$ cat src/rtl/fb_pkg.sv
// Shared constants, state encoding and write-buffer entry type for the
// frame-buffer arbiter slice.
package fb_pkg;

  localparam int H_PIX      = 200;
  localparam int V_PIX      = 150;
  localparam int FB_WORDS   = H_PIX * V_PIX;
  localparam int ADDR_W     = 15;
  localparam int DATA_W     = 4;
  localparam int WBUF_DEPTH = 4;

  // First out-of-range address and last valid address, at RAM address width.
  localparam logic [ADDR_W-1:0] FB_LIMIT = ADDR_W'(FB_WORDS);
  localparam logic [ADDR_W-1:0] FB_LAST  = ADDR_W'(FB_WORDS - 1);

  typedef enum logic [1:0] {
    IDLE  = 2'd0,
    DRAIN = 2'd1,
    CLEAR = 2'd2
  } fb_state_e;

  typedef struct packed {
    logic [ADDR_W-1:0] addr;
    logic [DATA_W-1:0] data;
  } wbuf_entry_t;

  // True when an address lies inside the 200x150 frame buffer.
  function automatic logic addr_in_range(input logic [ADDR_W-1:0] addr);
    return addr < FB_LIMIT;
  endfunction

endpackage

$ cat src/rtl/fb_wbuf.sv
// Small synchronous FIFO holding host pixel writes until the RAM port has
// a free slot. Pointers carry one extra wrap bit to tell full from empty.
module fb_wbuf
  import fb_pkg::*;
#(
  parameter int DEPTH = WBUF_DEPTH
) (
  input  logic        i_clk,
  input  logic        i_rst,
  input  logic        i_push,
  input  wbuf_entry_t i_push_entry,
  input  logic        i_pop,
  output wbuf_entry_t o_head,
  output logic        o_full,
  output logic        o_empty
);

  localparam int PTR_W = $clog2(DEPTH);

  wbuf_entry_t      mem_q [DEPTH];
  logic [PTR_W:0]   wr_ptr_q, wr_ptr_d;
  logic [PTR_W:0]   rd_ptr_q, rd_ptr_d;
  logic             do_push;
  logic             do_pop;

  assign o_empty = (wr_ptr_q == rd_ptr_q);
  assign o_full  = (wr_ptr_q[PTR_W] != rd_ptr_q[PTR_W]) &&
                   (wr_ptr_q[PTR_W-1:0] == rd_ptr_q[PTR_W-1:0]);
  assign o_head  = mem_q[rd_ptr_q[PTR_W-1:0]];

  // Guard the handshakes locally so a stray request can never corrupt the pointers.
  assign do_push = i_push && !o_full;
  assign do_pop  = i_pop && !o_empty;

  // Next-state pointer arithmetic.
  always_comb begin
    // NOTE: defaults first so every path assigns the outputs and no latch is inferred.
    wr_ptr_d = wr_ptr_q;
    rd_ptr_d = rd_ptr_q;
    if (do_push) wr_ptr_d = wr_ptr_q + 1'b1;
    if (do_pop)  rd_ptr_d = rd_ptr_q + 1'b1;
  end

  // Pointer registers; reset empties the buffer.
  always_ff @(posedge i_clk or posedge i_rst) begin
    // NOTE: non-blocking assignments so all registers sample pre-edge values.
    if (i_rst) begin
      wr_ptr_q <= '0;
      rd_ptr_q <= '0;
    end else begin
      wr_ptr_q <= wr_ptr_d;
      rd_ptr_q <= rd_ptr_d;
    end
  end

  // Entry storage written on accepted pushes.
  always_ff @(posedge i_clk) begin
    // NOTE: storage is not reset; the pointers alone decide which entries are live.
    if (do_push) mem_q[wr_ptr_q[PTR_W-1:0]] <= i_push_entry;
  end

endmodule

$ cat src/rtl/fb_arbiter.sv
// Single-port frame-buffer arbiter: scan-out reads have absolute priority,
// then the clear engine, then the host write buffer. RAM-side outputs are
// combinational from registered state plus the scan request/address.
module fb_arbiter
  import fb_pkg::*;
(
  input  logic              i_clk,
  input  logic              i_rst,
  input  logic              i_scan_req,
  input  logic [ADDR_W-1:0] i_scan_addr,
  output logic [DATA_W-1:0] o_scan_data,
  output logic              o_scan_valid,
  input  logic              i_wr_valid,
  input  logic [ADDR_W-1:0] i_wr_addr,
  input  logic [DATA_W-1:0] i_wr_data,
  output logic              o_wr_ready,
  input  logic              i_clr_start,
  input  logic [DATA_W-1:0] i_clr_color,
  output logic              o_clr_busy,
  output logic [ADDR_W-1:0] o_ram_addr,
  output logic              o_ram_we,
  output logic [DATA_W-1:0] o_ram_wdata,
  input  logic [DATA_W-1:0] i_ram_rdata
);

  fb_state_e         state_q, state_d;
  logic [ADDR_W-1:0] count_q, count_d;
  logic [DATA_W-1:0] color_q, color_d;

  // Scan return pipeline: stage 1 tracks the outstanding RAM read.
  logic              scan_p1_q;
  logic              scan_oob_p1_q;
  logic              scan_valid_q;
  logic [DATA_W-1:0] scan_data_q, scan_data_d;

  wbuf_entry_t       wbuf_head;
  wbuf_entry_t       wbuf_push_entry;
  logic              wbuf_push;
  logic              wbuf_pop;
  logic              wbuf_full;
  logic              wbuf_empty;

  // The host may only enqueue while no clear sequence is pending.
  assign o_wr_ready      = !wbuf_full && (state_q == IDLE);
  assign o_clr_busy      = (state_q != IDLE);
  assign wbuf_push       = i_wr_valid && o_wr_ready;
  assign wbuf_push_entry = '{addr: i_wr_addr, data: i_wr_data};

  fb_wbuf #(
    .DEPTH(WBUF_DEPTH)
  ) u_wbuf (
    .i_clk       (i_clk),
    .i_rst       (i_rst),
    .i_push      (wbuf_push),
    .i_push_entry(wbuf_push_entry),
    .i_pop       (wbuf_pop),
    .o_head      (wbuf_head),
    .o_full      (wbuf_full),
    .o_empty     (wbuf_empty)
  );

  // Slot arbitration: scan, then clear, then the write-buffer head, else idle.
  always_comb begin
    o_ram_addr  = '0;
    o_ram_we    = 1'b0;
    o_ram_wdata = '0;
    wbuf_pop    = 1'b0;
    if (i_scan_req) begin
      o_ram_addr = i_scan_addr;
    end else if (state_q == CLEAR) begin
      o_ram_addr  = count_q;
      o_ram_we    = 1'b1;
      o_ram_wdata = color_q;
    end else if (!wbuf_empty) begin
      // Out-of-range entries still consume the slot but are discarded.
      wbuf_pop = 1'b1;
      if (addr_in_range(wbuf_head.addr)) begin
        o_ram_addr  = wbuf_head.addr;
        o_ram_we    = 1'b1;
        o_ram_wdata = wbuf_head.data;
      end
    end
  end

  // Clear-sequence next state: drain pending host writes, then fill every word.
  always_comb begin
    state_d = state_q;
    count_d = count_q;
    color_d = color_q;
    unique case (state_q)
      IDLE: begin
        if (i_clr_start) begin
          color_d = i_clr_color;
          count_d = '0;
          state_d = DRAIN;
        end
      end
      DRAIN: begin
        // Checked on entry too, so an already-empty buffer costs one cycle.
        if (wbuf_empty) state_d = CLEAR;
      end
      CLEAR: begin
        // Scan-stolen slots simply postpone the current address.
        if (!i_scan_req) begin
          if (count_q == FB_LAST) state_d = IDLE;
          else                    count_d = count_q + 1'b1;
        end
      end
      default: state_d = IDLE;
    endcase
  end

  // Clear-sequence registers.
  always_ff @(posedge i_clk or posedge i_rst) begin
    if (i_rst) begin
      state_q <= IDLE;
      count_q <= '0;
      color_q <= '0;
    end else begin
      state_q <= state_d;
      count_q <= count_d;
      color_q <= color_d;
    end
  end

  // Returned read data, forced to zero for addresses outside the frame.
  always_comb begin
    scan_data_d = scan_data_q;
    if (scan_p1_q) scan_data_d = scan_oob_p1_q ? '0 : i_ram_rdata;
  end

  // Two-stage scan return pipeline giving a fixed latency of two cycles.
  always_ff @(posedge i_clk or posedge i_rst) begin
    if (i_rst) begin
      scan_p1_q     <= 1'b0;
      scan_oob_p1_q <= 1'b0;
      scan_valid_q  <= 1'b0;
      scan_data_q   <= '0;
    end else begin
      scan_p1_q     <= i_scan_req;
      scan_oob_p1_q <= i_scan_req && !addr_in_range(i_scan_addr);
      scan_valid_q  <= scan_p1_q;
      scan_data_q   <= scan_data_d;
    end
  end

  assign o_scan_valid = scan_valid_q;
  assign o_scan_data  = scan_data_q;

endmodule
$ cat config.mk
export PLATFORM = ihp-sg13g2
export DESIGN_NAME = fb_arbiter
export DESIGN_NICKNAME = d
export VERILOG_FILES = /design/src/rtl/fb_pkg.sv /design/src/rtl/fb_wbuf.sv /design/src/rtl/fb_arbiter.sv
export SDC_FILE = /design/constraint.sdc
export NUM_CORES = 1
export LEC_CHECK = 0
export BUFFER_PORTS_ARGS = -buffer_cell sg13g2_buf_2
export CORE_UTILIZATION = 25
export CTS_BUF_LIST = sg13g2_buf_4 sg13g2_buf_8
export CTS_CLUSTER_SIZE = 6
export DETAILED_ROUTE_END_ITERATION = 7
export GPL_TIMING_DRIVEN = 0
export PLACE_DENSITY_LB_ADDON = 0.08
export REMOVE_ABC_BUFFERS = 1
export SYNTH_ARGS = -nofsm -noshare
export SYNTH_HDL_FRONTEND = slang
export SYNTH_SLANG_ARGS = --single-unit
$ cat constraint.sdc
create_clock -name i_clk -period 1.94 [get_ports i_clk]
set_input_delay 0.388 -clock i_clk [delete_from_list [all_inputs] [get_ports i_clk]]
set_output_delay 0.388 -clock i_clk [all_outputs]
set_load 0.005 [all_outputs]
# --- Word level (Yosys, flattened, before mapping) ---
# Memory sizes are Yosys's and may differ from the RTL's.
# Index checks and enable logic that the tools add are counted.
totals:
  ram_bits: 76
  output_inout_bits: 27
  input_bits: 47
  register_bits: 34
  mem_count: 1
  wordCells: 68
mem_list:
  columns: ["memory", "depth", "word_bits", "rd", "rd_clocked_by_memory_dff", "wr", "line_no", "text"]
  rows:
  - ["u_wbuf.mem_q", 4, 19, 1, 0, 1, "fb_wbuf.sv:20", "wbuf_entry_t mem_q [DEPTH];"]
classes:
  n_reduce_logical: 15
  order_cmp: 2
  eq_ne: 11
  n_mux: 27
  addsub: 3
op_table:
  columns: ["operator", "count"]
  rows:
  - ["$mux W15", 7]
  - ["$lt A15 B15 Y1 const B", 2]
  - ["$pmux W15 S2", 1]
  - ["$mux W4", 5]
  - ["$add A15 B1 Y15 const B", 1]
  - ["$eq A15 B15 Y1 const B", 1]
  - ["$mux W1", 9]
  - ["$mux W2", 4]
  - ["$reduce_and A4 Y1", 2]
  - ["$add A3 B1 Y3 const B", 2]
  - ["$logic_and A1 B1 Y1", 6]
  - ["$ne A2 B2 Y1 const B", 3]
  - ["$pmux W2 S3", 1]
  - ["$ne A2 B1 Y1 const B", 2]
  - ["$reduce_bool A2 Y1", 2]
  - ["$eq A3 B3 Y1", 1]
  - ["$logic_not A1 Y1", 3]
  - ["$eq A2 B1 Y1 const B", 1]
  - ["$eq A2 B2 Y1", 1]
  - ["$eq A2 B2 Y1 const B", 1]
  - ["$logic_not A2 Y1", 1]
  - ["$reduce_and A2 Y1", 1]
  - ["$ne A1 B1 Y1", 1]

# --- Logic depth before layout (Yosys ltp) ---
# Gate-level depths: netlist (run 1).
logic_depth:
  depth_word: 8
  mapped_depth: 9
  ltp_nobuf: 6

# --- Cells and area by module ---
# A second synthesis (run 1) with hierarchy kept.
unflattened:
  cells_unflattened: 435
  hier_area_um2: 9771.7
modules_own_cells:
  columns: ["mod", "area_per_inst_um2", "instances", "seq_area_each_um2", "cells_per_inst"]
  rows:
  - ["fb_wbuf", 6662.5, 1, 4017.1, 222]
  - ["fb_arbiter", 3109.2, 1, 1371.7, 213]

# --- Worst setup path after synthesis (run 1) ---
# OpenSTA, ideal clock, no wires.
synth_timing:
  path_kind: "register to output"
  startpoint: "register u_wbuf.rd_ptr_q[1]"
  endpoint: "output o_ram_addr[12]"
  n_path_buf: 4
  required_time_ps: 1552
  path_stages_with_launch: 9
  setup_slack_ps: 524
  t_arrival_ps: 1028
  cell_sequence: "dfrbpq_1 buf_8 buf_4 buf_4 buf_4 mux2_1 a22oi_1 a21o_1 o21ai_1"
synth_between:
  elab_chain_len: 6
  word_cells_on_any_way: 7
  cone_classes: "order compare (1); eq/ne (1); mux (4); memory (1)"
synth_lines:
  columns: ["element", "line_no", "text"]
  rows:
  - ["from (decl)", "fb_wbuf.sv:22", "logic [PTR_W:0] rd_ptr_q, rd_ptr_d;"]
  - ["from (signal assigned)", "fb_wbuf.sv:52", "rd_ptr_q <= rd_ptr_d;"]
  - ["$mem_v2 Z4 W19", null, null]
  - ["$lt A15 B15 Y1", "fb_pkg.sv:29", "return addr < FB_LIMIT;"]
  - ["$mux W15", "fb_arbiter.sv:77", "if (addr_in_range(wbuf_head.addr)) begin"]
  - ["$mux W15 (*)", "fb_arbiter.sv:74", "end else if (!wbuf_empty) begin"]
  - ["$mux W15 (*)", "fb_arbiter.sv:70", "end else if (state_q == CLEAR) begin"]
  - ["$mux W15 (*)", "fb_arbiter.sv:68", "if (i_scan_req) begin"]
  - ["to (decl)", "fb_arbiter.sv:20", "output logic [ADDR_W-1:0] o_ram_addr,"]
# Mark *: on every way between the ends. The rest lies on a longest branch, timed or not.

# --- Worst setup path in the final report (run 1) ---
layout_timing:
  startpoint: "register u_wbuf.rd_ptr_q[1]"
  endpoint: "output o_ram_addr[13]"
# Same word-level chain as after synthesis.

==> flow_summary.html, run 1 <==
<table>
<tr><th>Metric</th><th>Value</th></tr>
<tr><th colspan="2">Status</th></tr>
<tr><td>Status</td><td>finished, violations left</td></tr>
<tr><td>Violations in the final reports</td><td>fanout limit, setup timing</td></tr>
<tr><th colspan="2">Place</th></tr>
<tr><td>Global placer's final weighted congestion</td><td>0.461</td></tr>
<tr><td>Detailed placer's ending HPWL</td><td>18.8 mm</td></tr>
<tr><td>Number of port buffers</td><td>73</td></tr>
<tr><td>Cell area after placement</td><td>11500 sq um</td></tr>
<tr><td>Worst setup slack after placement</td><td>-691 ps</td></tr>
<tr><th colspan="2">Logic synthesis</th></tr>
<tr><td>Top FF cell, synth</td><td>dfrbpq_1</td></tr>
<tr><td>Number of synthesis warnings</td><td>1</td></tr>
<tr><td>Xor and xnor fraction of the mapped netlist area</td><td>2.77%</td></tr>
<tr><td>Multiplexer area fraction after synthesis</td><td>21.1%</td></tr>
<tr><td>Gate Count Post-Synth</td><td>511</td></tr>
<tr><td>Synthesized flop and latch total</td><td>110</td></tr>
<tr><td>Seq/Total Area, Yosys</td><td>51.4%</td></tr>
<tr><td>Top post-synthesis cells by area</td><td>dfrbpq_1 51%, mux2_1 17%, mux4_1 3.6%</td></tr>
<tr><td>Most repeated cell in the gate-level netlist after synthesis</td><td>dfrbpq_1</td></tr>
<tr><td>Most used standard cells in the synthesized netlist</td><td>110 x dfrbpq_1, 101 x mux2_1, 35 x nor2_1</td></tr>
<tr><td>Share of Yosys cell area claimed by the top area cell type</td><td>51.4%</td></tr>
<tr><td>Cell Area, Synth</td><td>10500 sq um</td></tr>
<tr><td>Unique cell type count in the Yosys netlist</td><td>33</td></tr>
<tr><td>Mean instance size in the synthesized netlist</td><td>20.5 sq um</td></tr>
<tr><td>Yosys top cell by area</td><td>dfrbpq_1</td></tr>
<tr><td>Simple logic cell fraction of the synthesized area</td><td>10.9%</td></tr>
<tr><td>Post-synthesis compound-gate area fraction</td><td>7.92%</td></tr>
<tr><td>Main combinational cell family by area after synthesis</td><td>multiplexers</td></tr>
<tr><th colspan="2">Cells and area</th></tr>
<tr><td>Nets</td><td>758</td></tr>
<tr><td>Diode count</td><td>0</td></tr>
<tr><td>Footprint of the multi-input gates</td><td>4510 sq um</td></tr>
<tr><td>Filler Cells Inserted</td><td>2751</td></tr>
<tr><td>Final standard cell area without fillers</td><td>12400 sq um</td></tr>
<tr><td>Sequential cell area</td><td>5390 sq um</td></tr>
<tr><td>Area delta synth-&gt;final</td><td>18.8%</td></tr>
<tr><td>Share of post-route cells with drive strength above 1</td><td>20.3%</td></tr>
<tr><th colspan="2">STA</th></tr>
<tr><td>Transition time at the pin with the least slew margin</td><td>373 ps</td></tr>
<tr><td>Slack of the critical path</td><td>-89.7 ps</td></tr>
<tr><td>Worst Skew</td><td>7.49 ps</td></tr>
<tr><td>Max Clk Rate</td><td>493 MHz</td></tr>
<tr><td>Unrepaired setup endpoints after global routing</td><td>yes</td></tr>
<tr><td>Final-report max-slew violation count</td><td>0</td></tr>
<tr><td>Minimum period implied by the final worst setup slack</td><td>2030 ps</td></tr>
<tr><td>Max_slew headroom</td><td>85.1%</td></tr>
<tr><td>Final worst-path cycle share</td><td>105%</td></tr>
<tr><td>Final Hold Vio Count</td><td>0</td></tr>
<tr><td>Setup-violating endpoint count in the final report</td><td>19</td></tr>
<tr><td>Hold WS</td><td>216 ps</td></tr>
<tr><td>Max-fanout violation count</td><td>1</td></tr>
<tr><th colspan="2">Clocking</th></tr>
<tr><td>Clock buffer count from CTS</td><td>17</td></tr>
<tr><td>Clock slew at the register clock pins of the worst setup and hold paths</td><td>30 ps</td></tr>
<tr><td>CTS tree</td><td>done</td></tr>
<tr><td>CTS root buf</td><td>buf_8</td></tr>
<tr><td>Hold bufs inserted after CTS</td><td>0</td></tr>
<tr><td>Worst skew pair latency</td><td>240 ps</td></tr>
<tr><td>Htree depth</td><td>4</td></tr>
<tr><td>Sink count of the clock tree</td><td>110</td></tr>
<tr><td>Number of buffers on the longest clock path</td><td>2</td></tr>
<tr><th colspan="2">Worst hold path</th></tr>
<tr><td>Min-delay worst type</td><td>reg2reg</td></tr>
<tr><th colspan="2">Worst setup path</th></tr>
<tr><td>Most common cell on crit path</td><td>buf_8</td></tr>
<tr><td>Startpoint kind of the worst setup timing path</td><td>register</td></tr>
<tr><td>Cell with the largest stage delay on the worst path</td><td>dfrbpq_2</td></tr>
<tr><td>Endpoint required time on the critical path</td><td>1550 ps</td></tr>
<tr><td>Series of cell instances along the critical path</td><td>buf_8 &gt; buf_8 &gt; inv_4 &gt; nor3_1 &gt; a221oi_1 &gt; o21ai_1 &gt; a21oi_2 &gt; buf_8 &gt; buf_16 &gt; o21ai_1 &gt; buf_2</td></tr>
<tr><td>WP data arrival</td><td>1640 ps</td></tr>
<tr><td>CP peak stage delay</td><td>230 ps</td></tr>
<tr><td>CP Max Fanout</td><td>8</td></tr>
<tr><td>Critical path start-end classification</td><td>reg2out</td></tr>
<tr><td>Worst setup EP type</td><td>output port</td></tr>
<tr><th colspan="2">Pwr</th></tr>
<tr><td>Clock Power Share</td><td>25.2%</td></tr>
<tr><td>Switching share of total power</td><td>16.7%</td></tr>
<tr><td>Power per unit of standard cell area</td><td>383 nW/um^2</td></tr>
<tr><td>Part of the total power dissipated in combinational logic</td><td>7.1%</td></tr>
<tr><td>Leakage dissipation</td><td>1830 nW</td></tr>
<tr><td>Reg power frac</td><td>67.7%</td></tr>
<tr><td>Sw Pwr</td><td>0.797 mW</td></tr>
<tr><td>Highest ir drop seen on vdd</td><td>0.00356 V</td></tr>
<tr><td>Design internal power</td><td>3.97 mW</td></tr>
<tr><th colspan="2">Detailed routing</th></tr>
<tr><td>Via count of the routed design</td><td>4152</td></tr>
<tr><td>Total routed wirelength</td><td>23.6 mm</td></tr>
<tr><td>Routed via count divided by cell count</td><td>5.84</td></tr>
<tr><td>DRC violations left</td><td>0</td></tr>
<tr><td>Initial drt markers</td><td>148</td></tr>
<tr><td>Number of nets with antenna violations after detailed routing</td><td>0</td></tr>
<tr><td>Number of detailed-routing iterations run before antenna repair</td><td>4</td></tr>
<tr><td>Wire length per cell</td><td>33.2 um</td></tr>
<tr><th colspan="2">Global route</th></tr>
<tr><td>Remaining global-route overflow</td><td>0</td></tr>
<tr><td>GRT Util Overall</td><td>5.57%</td></tr>
<tr><td>Global-route wire length before repair</td><td>34.8 mm</td></tr>
<tr><td>Number of antenna violations at the first check in global routing</td><td>0</td></tr>
<tr><td>Vias in the first global route</td><td>4605</td></tr>
<tr><td>Pin count of the biggest net entering global routing</td><td>17</td></tr>
<tr><th colspan="2">Floorplan</th></tr>
<tr><td>Chip Height</td><td>240 um</td></tr>
<tr><td>Die area</td><td>57500 sq um</td></tr>
<tr><td>Horizontal extent of the die</td><td>240 um</td></tr>
<tr><td>Number of well-tap cells placed</td><td>0</td></tr>
<tr><td>Site Rows</td><td>53</td></tr>
<tr><td>Initial Util</td><td>25.6%</td></tr>
<tr><td>I/O pins</td><td>74</td></tr>
<tr><td>Core Footprint</td><td>41000 sq um</td></tr>
<tr><th colspan="2">Flow run</th></tr>
<tr><td>Maxcap violations</td><td>0</td></tr>
</table>
-- metrics by stage --
step	total power [mW]	utilization (%)	std cells	setup TNS (ps)
5_1_grt	4.94	30.4	711	-2980
3_3_place_gp	3.58	27.3	625	-113280
6_report	4.77	30.4	711	-673
3_5_place_dp	3.59	28.2	671	-38350
2_1_floorplan	3.43	-	552	-18570
4_1_cts	4.81	30.2	705	-719
-- power by group through the flow --
stage	sequential, mW	combinational (mW)	clock, mW
floorplan	3.24	0.186	0
global placement	3.26	0.316	0
detailed placement	3.26	0.336	0
CTS	3.23	0.342	1.24
global route	3.24	0.382	1.32
finish	3.23	0.339	1.20
-- cell families after synthesis --
kind of cell / Yosys count
AND/OR/NAND/NOR: 132
flip-flops: 110
AO/OA/AOI/OAI: 82
other: 1
XOR/XNOR: 20
buffers and inverters: 55
multiplexers: 111
-- metal layers --
layer | wire length, um | part of all wire [%] | global-route usage [%] | up-vias
Metal5 | 0 | 0 | 0 | -
Metal4 | 196 | 0.83 | 0.0683 | 0
Metal3 | 10500 | 45 | 9.16 | 29
Metal2 | 12900 | 54 | 13.5 | 1892
Metal1 | - | - | - | 2231
-- registers in the layout (all words and copies together), names as in the netlist --
register / count
color_q: 4
count_q: 15
o_scan_valid: 1
u_wbuf.rd_ptr_q: 3
u_wbuf.mem_q: 76
state_q: 2
scan_p1_q: 1
o_scan_data: 4
u_wbuf.wr_ptr_q: 3
scan_oob_p1_q: 1
-- worst max-delay path: cells and delay by family, from the launching register on --
kind	cells	cell delay (ps)
and+or+nand+nor	1	110
AOI/OAI and AO/OA	4	550
DFF	1	230
buffers and inverters	6	540
-- final cells by class --
class	instances	area share, %
Sequential cell	110	43.3
Multi-Input combinational cell	345	36.2
Timing Repair Buffer	140	11.7
Tie cell	76	4.43
Clock buffer	17	3.22
Inverter	21	1.01
Clock inverter	2	0.0875
-- what timing repair did --
action / 4_1_cts / 5_1_grt
endpoints found under the setup margin: 95 / 64
pin swaps: 24 / 9
setup buffers: 17 / 7
resized for setup: 59 / 8
-- placed cells by master, fill, tap and decap left out, types with 17 or more instances in the layout --
cell      instances
a21oi_1          20
a22oi_1          17
buf_1            36
buf_2            87
buf_8            28
dfrbpq_1        107
inv_1            19
mux2_1           99
nand2_1          32
nor2_1           34
o21ai_1          30
tiehi            76
-- path summary, 6_finish.rpt --
path	slack, ps	endpoint	from	cells past startpoint
worst min-delay path	220	o_scan_valid	scan_p1_q	0
max in group asynchronous	1120	u_wbuf.rd_ptr_q[0]	i_rst	4
worst min register to register	220	o_scan_valid	scan_p1_q	0
worst max-delay path	-90	o_ram_addr[13]	u_wbuf.rd_ptr_q[1]	11
min in group asynchronous	510	scan_oob_p1_q	i_rst	3
worst max register to register	190	u_wbuf.mem_q[0][16]	u_wbuf.rd_ptr_q[1]	10
Power figures use the tool's default switching activity.
==> run 2: changes to the inputs <==
Settings changed: CTS_CLUSTER_SIZE 6 to 5, PLACE_DENSITY set to 0.42, PLACE_DENSITY_LB_ADDON 0.08 to unset, RECOVER_POWER set to 25.
==> run 2 against run 1 <==
  * The flow still finishes with violations (fanout limit, setup timing)
  * Sequential share of layout area rose by 0.087 points
  * Die area did not move
  * Worst setup slack got worse by 2.2 ps
  * Clock skew fell by 4.3 ps
  * Maximum frequency fell by 0.11%
  * Final area fell by 0.23%
  * Flip-flop and latch count did not move
  * Global-route usage fell by 0.19 points
  * Largest power group unchanged
==> flow_summary.html, run 2 (same netlist as run 1, synthesis figures left out) <==
<table>
<tr><th>Metric</th><th>Value</th></tr>
<tr><th colspan="2">Floorplan</th></tr>
<tr><td>Initial Util</td><td>25.6%</td></tr>
<tr><td>Core Footprint</td><td>41000 sq um</td></tr>
<tr><td>Site Rows</td><td>53</td></tr>
<tr><td>Die area</td><td>57500 sq um</td></tr>
<tr><td>Horizontal extent of the die</td><td>240 um</td></tr>
<tr><td>Chip Height</td><td>240 um</td></tr>
<tr><td>I/O pins</td><td>74</td></tr>
<tr><td>Number of well-tap cells placed</td><td>0</td></tr>
<tr><th colspan="2">STA</th></tr>
<tr><td>Max-fanout violation count</td><td>1</td></tr>
<tr><td>Slack of the critical path</td><td>-91.9 ps</td></tr>
<tr><td>Transition time at the pin with the least slew margin</td><td>370 ps</td></tr>
<tr><td>Max Clk Rate</td><td>492 MHz</td></tr>
<tr><td>Max_slew headroom</td><td>85.2%</td></tr>
<tr><td>Final Hold Vio Count</td><td>0</td></tr>
<tr><td>Unrepaired setup endpoints after global routing</td><td>yes</td></tr>
<tr><td>Final worst-path cycle share</td><td>105%</td></tr>
<tr><td>Setup-violating endpoint count in the final report</td><td>18</td></tr>
<tr><td>Worst Skew</td><td>3.18 ps</td></tr>
<tr><td>Minimum period implied by the final worst setup slack</td><td>2030 ps</td></tr>
<tr><td>Final-report max-slew violation count</td><td>0</td></tr>
<tr><th colspan="2">Clocking</th></tr>
<tr><td>Sink count of the clock tree</td><td>110</td></tr>
<tr><td>Htree depth</td><td>4</td></tr>
<tr><td>Number of buffers on the longest clock path</td><td>2</td></tr>
<tr><td>Clock slew at the register clock pins of the worst setup and hold paths</td><td>30 ps</td></tr>
<tr><td>CTS root buf</td><td>buf_8</td></tr>
<tr><td>CTS tree</td><td>done</td></tr>
<tr><td>Worst skew pair latency</td><td>240 ps</td></tr>
<tr><td>Clock buffer count from CTS</td><td>17</td></tr>
<tr><th colspan="2">Pwr</th></tr>
<tr><td>Highest ir drop seen on vdd</td><td>0.00373 V</td></tr>
<tr><td>Sw Pwr</td><td>0.791 mW</td></tr>
<tr><td>Reg power frac</td><td>67.8%</td></tr>
<tr><td>Power per unit of standard cell area</td><td>383 nW/um^2</td></tr>
<tr><td>Design internal power</td><td>3.96 mW</td></tr>
<tr><td>Clock Power Share</td><td>25.1%</td></tr>
<tr><td>Tot Pwr</td><td>4.76 mW</td></tr>
<tr><td>Leakage dissipation</td><td>1840 nW</td></tr>
<tr><td>Part of the total power dissipated in combinational logic</td><td>7.1%</td></tr>
<tr><td>Switching share of total power</td><td>16.6%</td></tr>
<tr><th colspan="2">Global route</th></tr>
<tr><td>Number of antenna violations at the first check in global routing</td><td>0</td></tr>
<tr><td>Remaining global-route overflow</td><td>0</td></tr>
<tr><td>Global-route wire length before repair</td><td>34.2 mm</td></tr>
<tr><td>Pin count of the biggest net entering global routing</td><td>17</td></tr>
<tr><td>GRT Util Overall</td><td>5.38%</td></tr>
<tr><td>Vias in the first global route</td><td>4495</td></tr>
<tr><th colspan="2">Cells and area</th></tr>
<tr><td>Final standard cell area without fillers</td><td>12400 sq um</td></tr>
<tr><td>Diode count</td><td>0</td></tr>
<tr><td>Share of post-route cells with drive strength above 1</td><td>19.6%</td></tr>
<tr><td>Final standard cell count with taps included and fillers excluded</td><td>709</td></tr>
<tr><td>Nets</td><td>756</td></tr>
<tr><td>Most frequent cells in the layout</td><td>108 x dfrbpq_1, 99 x mux2_1, 80 x buf_2, 76 x tiehi, 40 x buf_1</td></tr>
<tr><td>Flip-flop count of the largest register, all copies and words added</td><td>76</td></tr>
<tr><td>Area delta synth-&gt;final</td><td>18.5%</td></tr>
<tr><td>Commonest non-fill, non-tap cell in the layout</td><td>dfrbpq_1</td></tr>
<tr><th colspan="2">Detailed routing</th></tr>
<tr><td>Length of routed Metal3 wiring</td><td>10.5 mm</td></tr>
<tr><td>Via count of the routed design</td><td>4214</td></tr>
<tr><td>Detail Route Metal4 WL</td><td>333 um</td></tr>
<tr><td>Total routed wirelength</td><td>23.0 mm</td></tr>
<tr><td>Number of nets with antenna violations after detailed routing</td><td>0</td></tr>
<tr><td>Metal2 routed wirelength after detailed routing</td><td>12.2 mm</td></tr>
<tr><td>Wire length per cell</td><td>32.5 um</td></tr>
<tr><td>Initial drt markers</td><td>284</td></tr>
<tr><td>Number of detailed-routing iterations run before antenna repair</td><td>4</td></tr>
<tr><td>Routed via count divided by cell count</td><td>5.94</td></tr>
<tr><td>DRC violations left</td><td>0</td></tr>
<tr><th colspan="2">Worst setup path</th></tr>
<tr><td>CP Max Fanout</td><td>7</td></tr>
<tr><td>Startpoint kind of the worst setup timing path</td><td>register</td></tr>
<tr><td>Endpoint required time on the critical path</td><td>1550 ps</td></tr>
<tr><td>Cell with the largest stage delay on the worst path</td><td>dfrbpq_2</td></tr>
<tr><td>Worst setup EP type</td><td>output port</td></tr>
<tr><td>Series of cell instances along the critical path</td><td>buf_8 &gt; buf_16 &gt; mux2_2 &gt; mux2_1 &gt; o21ai_1 &gt; a21oi_2 &gt; buf_8 &gt; buf_16 &gt; o21ai_1 &gt; buf_2</td></tr>
<tr><td>Count of buffering cells on the critical path with inverters included</td><td>5</td></tr>
<tr><td>WP data arrival</td><td>1640 ps</td></tr>
<tr><td>Critical path start-end classification</td><td>reg2out</td></tr>
<tr><td>Family of cells with the greatest summed delay on the critical path</td><td>buffers and inverters</td></tr>
<tr><td>CP peak stage delay</td><td>200 ps</td></tr>
<tr><th colspan="2">Status</th></tr>
<tr><td>Status</td><td>finished, violations left</td></tr>
<tr><td>Violations in the final reports</td><td>fanout limit, setup timing</td></tr>
<tr><th colspan="2">Place</th></tr>
<tr><td>Global placer's final weighted congestion</td><td>0.476</td></tr>
<tr><td>Worst setup slack after placement</td><td>-621 ps</td></tr>
<tr><td>Cell area after placement</td><td>11500 sq um</td></tr>
<tr><td>Instance count after placement with tap cells included</td><td>670</td></tr>
<tr><td>Number of port buffers</td><td>73</td></tr>
<tr><td>Detailed placer's ending HPWL</td><td>18.1 mm</td></tr>
<tr><th colspan="2">Worst hold path</th></tr>
<tr><td>Min-delay worst type</td><td>reg2reg</td></tr>
<tr><th colspan="2">Flow run</th></tr>
<tr><td>Maxcap violations</td><td>0</td></tr>
</table>
[run 2: per-stage QoR]
stage	TNS (ps)	util, %	hold slack [ps]
2_1_floorplan	-18570	-	203
3_3_place_gp	-103570	27.3	209
3_5_place_dp	-16430	28.1	211
4_1_cts	-1420	30.0	221
5_1_grt	-3180	30.3	225
6_report	-677	30.3	218
[run 2: worst register-to-register path, stage by stage (launching register included)]
cell and delay, ps:
dfrbpq_2 200, buf_8 80, buf_2 140, xor2_1 180, nor2_1 80, a21oi_2 110, nand3_1 220, nor2_2 80
buf_1 230, buf_4 230, mux2_1 180
[run 2: path summary, 6_finish.rpt]
| path | startpoint | endpoint | slack, ps | cells after the start |
|---|---|---|---|---|
| worst max-delay path | u_wbuf.rd_ptr_q[1] | o_ram_addr[8] | -90 | 10 |
| worst min-delay path | scan_p1_q | o_scan_valid | 220 | 0 |
| worst max register to register | u_wbuf.rd_ptr_q[1] | u_wbuf.mem_q[3][1] | 100 | 10 |
| worst min register to register | scan_p1_q | o_scan_valid | 220 | 0 |
| max in group asynchronous | i_rst | count_q[1] | 1130 | 4 |
| min in group asynchronous | i_rst | count_q[8] | 650 | 4 |
[run 2: timing repair]
item / in CTS / in global routing
setup buffers: 13 / 7
hold buffers: 0 / 0
resized for setup: 45 / 17
setup endpoints to repair: 68 / 55
gates cloned: 0 / 0
pin swaps: 18 / 8
[run 2: area by class of cell]
type | count | area, sq um
Inverter | 21 | 122
Tie cell | 76 | 552
Clock buffer | 17 | 401
Sequential cell | 110 | 5390
Timing Repair Buffer | 138 | 1420
Multi-Input combinational cell | 345 | 4520
Fill cell | 2704 | 28500
Clock inverter | 2 | 10.9
[run 2: power groups by stage]
stage / clock network, mW / logic, mW / registers, mW
after CTS: 1.23 / 0.338 / 3.23
after detailed placement: 0 / 0.333 / 3.26
final: 1.19 / 0.337 / 3.23
after global routing: 1.31 / 0.380 / 3.23
after global placement: 0 / 0.315 / 3.26
after floorplan: 0 / 0.186 / 3.24
[run 2: routing by layer]
layer	GRT usage, %	share of wire, %	up-vias
Metal5	0	0	-
Metal4	0	1.4	0
Metal3	8.73	45	44
Metal2	13.2	53	1931
Metal1	-	-	2239
==> run 3: changes to the inputs <==
Settings changed: BUFFER_PORTS_ARGS -buffer_cell sg13g2_buf_2 to unset, DONT_BUFFER_PORTS set to 1, PLACE_DENSITY 0.42 to 0.4.
==> run 3 against run 2 <==
  * The run still ends with fanout limit, setup timing unresolved
  * Final area down 6.8%
  * Sequential power about the same
  * Maximum frequency is 4.3% higher
  * Worst hold slack worse by 22 ps
  * Worst setup slack gained 84 ps
  * Via count shrank 6.1%
  * Routed wire length grew 0.19%
  * Flip-flop and latch count unchanged
  * Register-to-register slack gained 80 ps
  * Critical path type unchanged
  * Critical endpoint is now o_ram_addr[13]
==> flow_summary.html, run 3 (same netlist as run 1, synthesis figures left out) <==
<table>
<tr><th>Metric</th><th>Value</th></tr>
<tr><th colspan="2">Status</th></tr>
<tr><td>Status</td><td>finished, violations left</td></tr>
<tr><td>Violations in the final reports</td><td>fanout limit, setup timing</td></tr>
<tr><th colspan="2">Clocking</th></tr>
<tr><td>CTS root buf</td><td>buf_8</td></tr>
<tr><td>Clock slew at the register clock pins of the worst setup and hold paths</td><td>30 ps</td></tr>
<tr><td>Sink count of the clock tree</td><td>110</td></tr>
<tr><td>Htree depth</td><td>4</td></tr>
<tr><td>Clock buffer count from CTS</td><td>17</td></tr>
<tr><td>Hold bufs inserted after CTS</td><td>0</td></tr>
<tr><td>CTS tree</td><td>done</td></tr>
<tr><td>Worst skew pair latency</td><td>240 ps</td></tr>
<tr><td>Number of buffers on the longest clock path</td><td>2</td></tr>
<tr><th colspan="2">Worst setup path</th></tr>
<tr><td>Worst R2R Start</td><td>u_wbuf.rd_ptr_q[1]</td></tr>
<tr><td>Critical path start-end classification</td><td>reg2out</td></tr>
<tr><td>Family of cells with the greatest summed delay on the critical path</td><td>compound AO/OA/AOI/OAI gates</td></tr>
<tr><td>Worst setup EP type</td><td>output port</td></tr>
<tr><td>Series of cell instances along the critical path</td><td>buf_8 &gt; buf_16 &gt; mux2_2 &gt; mux2_1 &gt; o21ai_1 &gt; a21oi_2 &gt; buf_8 &gt; buf_16 &gt; o21ai_1</td></tr>
<tr><td>Endpoint required time on the critical path</td><td>1550 ps</td></tr>
<tr><td>WP data arrival</td><td>1560 ps</td></tr>
<tr><td>CP Max Fanout</td><td>8</td></tr>
<tr><td>Worst r2r path cells</td><td>9</td></tr>
<tr><td>Critical path endpoint</td><td>o_ram_addr[13]</td></tr>
<tr><td>RR Endpoint</td><td>u_wbuf.mem_q[3][0]</td></tr>
<tr><td>Startpoint kind of the worst setup timing path</td><td>register</td></tr>
<tr><td>CP peak stage delay</td><td>220 ps</td></tr>
<tr><td>Reg-to-reg setup timing slack</td><td>180 ps</td></tr>
<tr><td>Stages on worst setup path</td><td>9</td></tr>
<tr><td>Crit path launch</td><td>u_wbuf.rd_ptr_q[1]</td></tr>
<tr><td>Count of buffering cells on the critical path with inverters included</td><td>4</td></tr>
<tr><td>Cell with the largest stage delay on the worst path</td><td>dfrbpq_2</td></tr>
<tr><th colspan="2">Detailed routing</th></tr>
<tr><td>Metal2 routed wirelength after detailed routing</td><td>12.3 mm</td></tr>
<tr><td>Total routed wirelength</td><td>23.1 mm</td></tr>
<tr><td>Number of nets with antenna violations after detailed routing</td><td>0</td></tr>
<tr><td>Number of detailed-routing iterations run before antenna repair</td><td>4</td></tr>
<tr><td>DRC violations left</td><td>0</td></tr>
<tr><td>Initial drt markers</td><td>172</td></tr>
<tr><td>Detail Route Metal4 WL</td><td>207 um</td></tr>
<tr><td>Routed via count divided by cell count</td><td>6.36</td></tr>
<tr><td>Length of routed Metal3 wiring</td><td>10.6 mm</td></tr>
<tr><td>Wire length per cell</td><td>37.1 um</td></tr>
<tr><td>Highest metal layer with signal wires</td><td>Metal4</td></tr>
<tr><td>Via count of the routed design</td><td>3957</td></tr>
<tr><th colspan="2">Global route</th></tr>
<tr><td>Pin count of the biggest net entering global routing</td><td>35</td></tr>
<tr><td>Number of antenna violations at the first check in global routing</td><td>0</td></tr>
<tr><td>Remaining global-route overflow</td><td>0</td></tr>
<tr><td>Vias in the first global route</td><td>4328</td></tr>
<tr><td>Global-route wire length before repair</td><td>34.1 mm</td></tr>
<tr><td>GRT Util Overall</td><td>5.47%</td></tr>
<tr><th colspan="2">STA</th></tr>
<tr><td>Max_slew headroom</td><td>85.0%</td></tr>
<tr><td>Setup_tns</td><td>-18.9 ps</td></tr>
<tr><td>Hold WS</td><td>197 ps</td></tr>
<tr><td>Final-report max-slew violation count</td><td>0</td></tr>
<tr><td>Transition time at the pin with the least slew margin</td><td>376 ps</td></tr>
<tr><td>Setup-violating endpoint count in the final report</td><td>3</td></tr>
<tr><td>Minimum period implied by the final worst setup slack</td><td>1950 ps</td></tr>
<tr><td>Final Hold Vio Count</td><td>0</td></tr>
<tr><td>Max Clk Rate</td><td>513 MHz</td></tr>
<tr><td>Worst Skew</td><td>4.49 ps</td></tr>
<tr><td>Max-fanout violation count</td><td>1</td></tr>
<tr><td>Slack of the critical path</td><td>-8.39 ps</td></tr>
<tr><td>Unrepaired setup endpoints after global routing</td><td>yes</td></tr>
<tr><td>Final worst-path cycle share</td><td>100%</td></tr>
<tr><th colspan="2">Pwr</th></tr>
<tr><td>Power per unit of standard cell area</td><td>404 nW/um^2</td></tr>
<tr><td>Highest ir drop seen on vdd</td><td>0.00831 V</td></tr>
<tr><td>Tot Pwr</td><td>4.68 mW</td></tr>
<tr><td>Leakage dissipation</td><td>1880 nW</td></tr>
<tr><th colspan="2">Cells and area</th></tr>
<tr><td>Nets</td><td>669</td></tr>
<tr><td>Utilization after layout</td><td>28.3%</td></tr>
<tr><td>Commonest non-fill, non-tap cell in the layout</td><td>dfrbpq_1</td></tr>
<tr><td>Share of post-route cells with drive strength above 1</td><td>10.3%</td></tr>
<tr><td>Flip-flop count of the largest register, all copies and words added</td><td>76</td></tr>
<tr><td>Most frequent cells in the layout</td><td>109 x dfrbpq_1, 100 x mux2_1, 76 x tiehi, 34 x nor2_1, 32 x nand2_1</td></tr>
<tr><td>Diode count</td><td>0</td></tr>
<tr><td>Area delta synth-&gt;final</td><td>10.5%</td></tr>
<tr><th colspan="2">Floorplan</th></tr>
<tr><td>Core Footprint</td><td>41000 sq um</td></tr>
<tr><td>Number of well-tap cells placed</td><td>0</td></tr>
<tr><td>Chip Height</td><td>240 um</td></tr>
<tr><td>I/O pins</td><td>74</td></tr>
<tr><td>Site Rows</td><td>53</td></tr>
<tr><td>Horizontal extent of the die</td><td>240 um</td></tr>
<tr><td>Initial Util</td><td>25.6%</td></tr>
<tr><td>Die area</td><td>57500 sq um</td></tr>
<tr><th colspan="2">Place</th></tr>
<tr><td>Number of port buffers</td><td>0</td></tr>
<tr><td>Detailed placer's ending HPWL</td><td>18.2 mm</td></tr>
<tr><td>Global placer's final weighted congestion</td><td>0.460</td></tr>
<tr><th colspan="2">Flow run</th></tr>
<tr><td>Maxcap violations</td><td>0</td></tr>
<tr><th colspan="2">Worst hold path</th></tr>
<tr><td>Min-delay worst type</td><td>in2reg</td></tr>
<tr><td>Launch point of the worst hold path</td><td>i_scan_req</td></tr>
</table>
[run 3: changes by cell type in the layout (fill, tap and decap cells not counted), moves of 2 or more]
| cell | change |
|---|---|
| buf_1 | -16 |
| buf_2 | -68 |
| buf_8 | -2 |
| nor3_1 | +2 |
| nor3_2 | -2 |
[run 3: worst min-delay path by stage]
stage                        end  slack, ps  depth (start not counted)
detailed placement  o_scan_valid        210                          0
CTS                    scan_p1_q        190                          0
floorplan           o_scan_valid        200                          0
global route           scan_p1_q        200                          0
finish                 scan_p1_q        200                          0
global placement    o_scan_valid        210                          0
[run 3: metal layers]
metal   vias to the layer above  GRT usage, %
Metal4                        0             0
Metal5                        -             0
Metal2                     1870          13.2
Metal1                     2061             -
Metal3                       26          9.10
[run 3: worst register-to-register path, delay by kind of cell (launching register included)]
family          cells  stage delay (ps)
flops               1              220
buf+inv             3              440
mux                 1              200
simple gates        3              500
xor+xnor            1              150
compound gates      1              150
[run 3: repair_timing]
item	in CTS	in global routing
cloned	0	0
setup buffers	8	5
resized for setup	49	10
endpoints found under the setup margin	94	80
pin swaps	23	6
[run 3: power breakdown]
group          internal, mW  switching (mW)
logic                 0.104           0.144
registers              3.16          0.0661
clock network         0.643           0.554
total                  3.91           0.764
[run 3: layout make-up]
cell class	count	area [sq um]
clock buffers	17	401
clock inverters	2	10.9
inverters	21	122
multi-input cells	345	4500
fillers	2730	29400
repair buffers	51	599
tie cells	76	552
flip-flops and latches	110	5390
[run 3: metrics by stage]
stage	instances	cell area [sq um]	worst slack, ps
final	622	11600	-8.39
after global routing	622	11600	-148
after CTS	618	11500	-69.8
after detailed placement	592	10800	-502
after global placement	552	10500	-2060
after floorplan	552	10500	-598
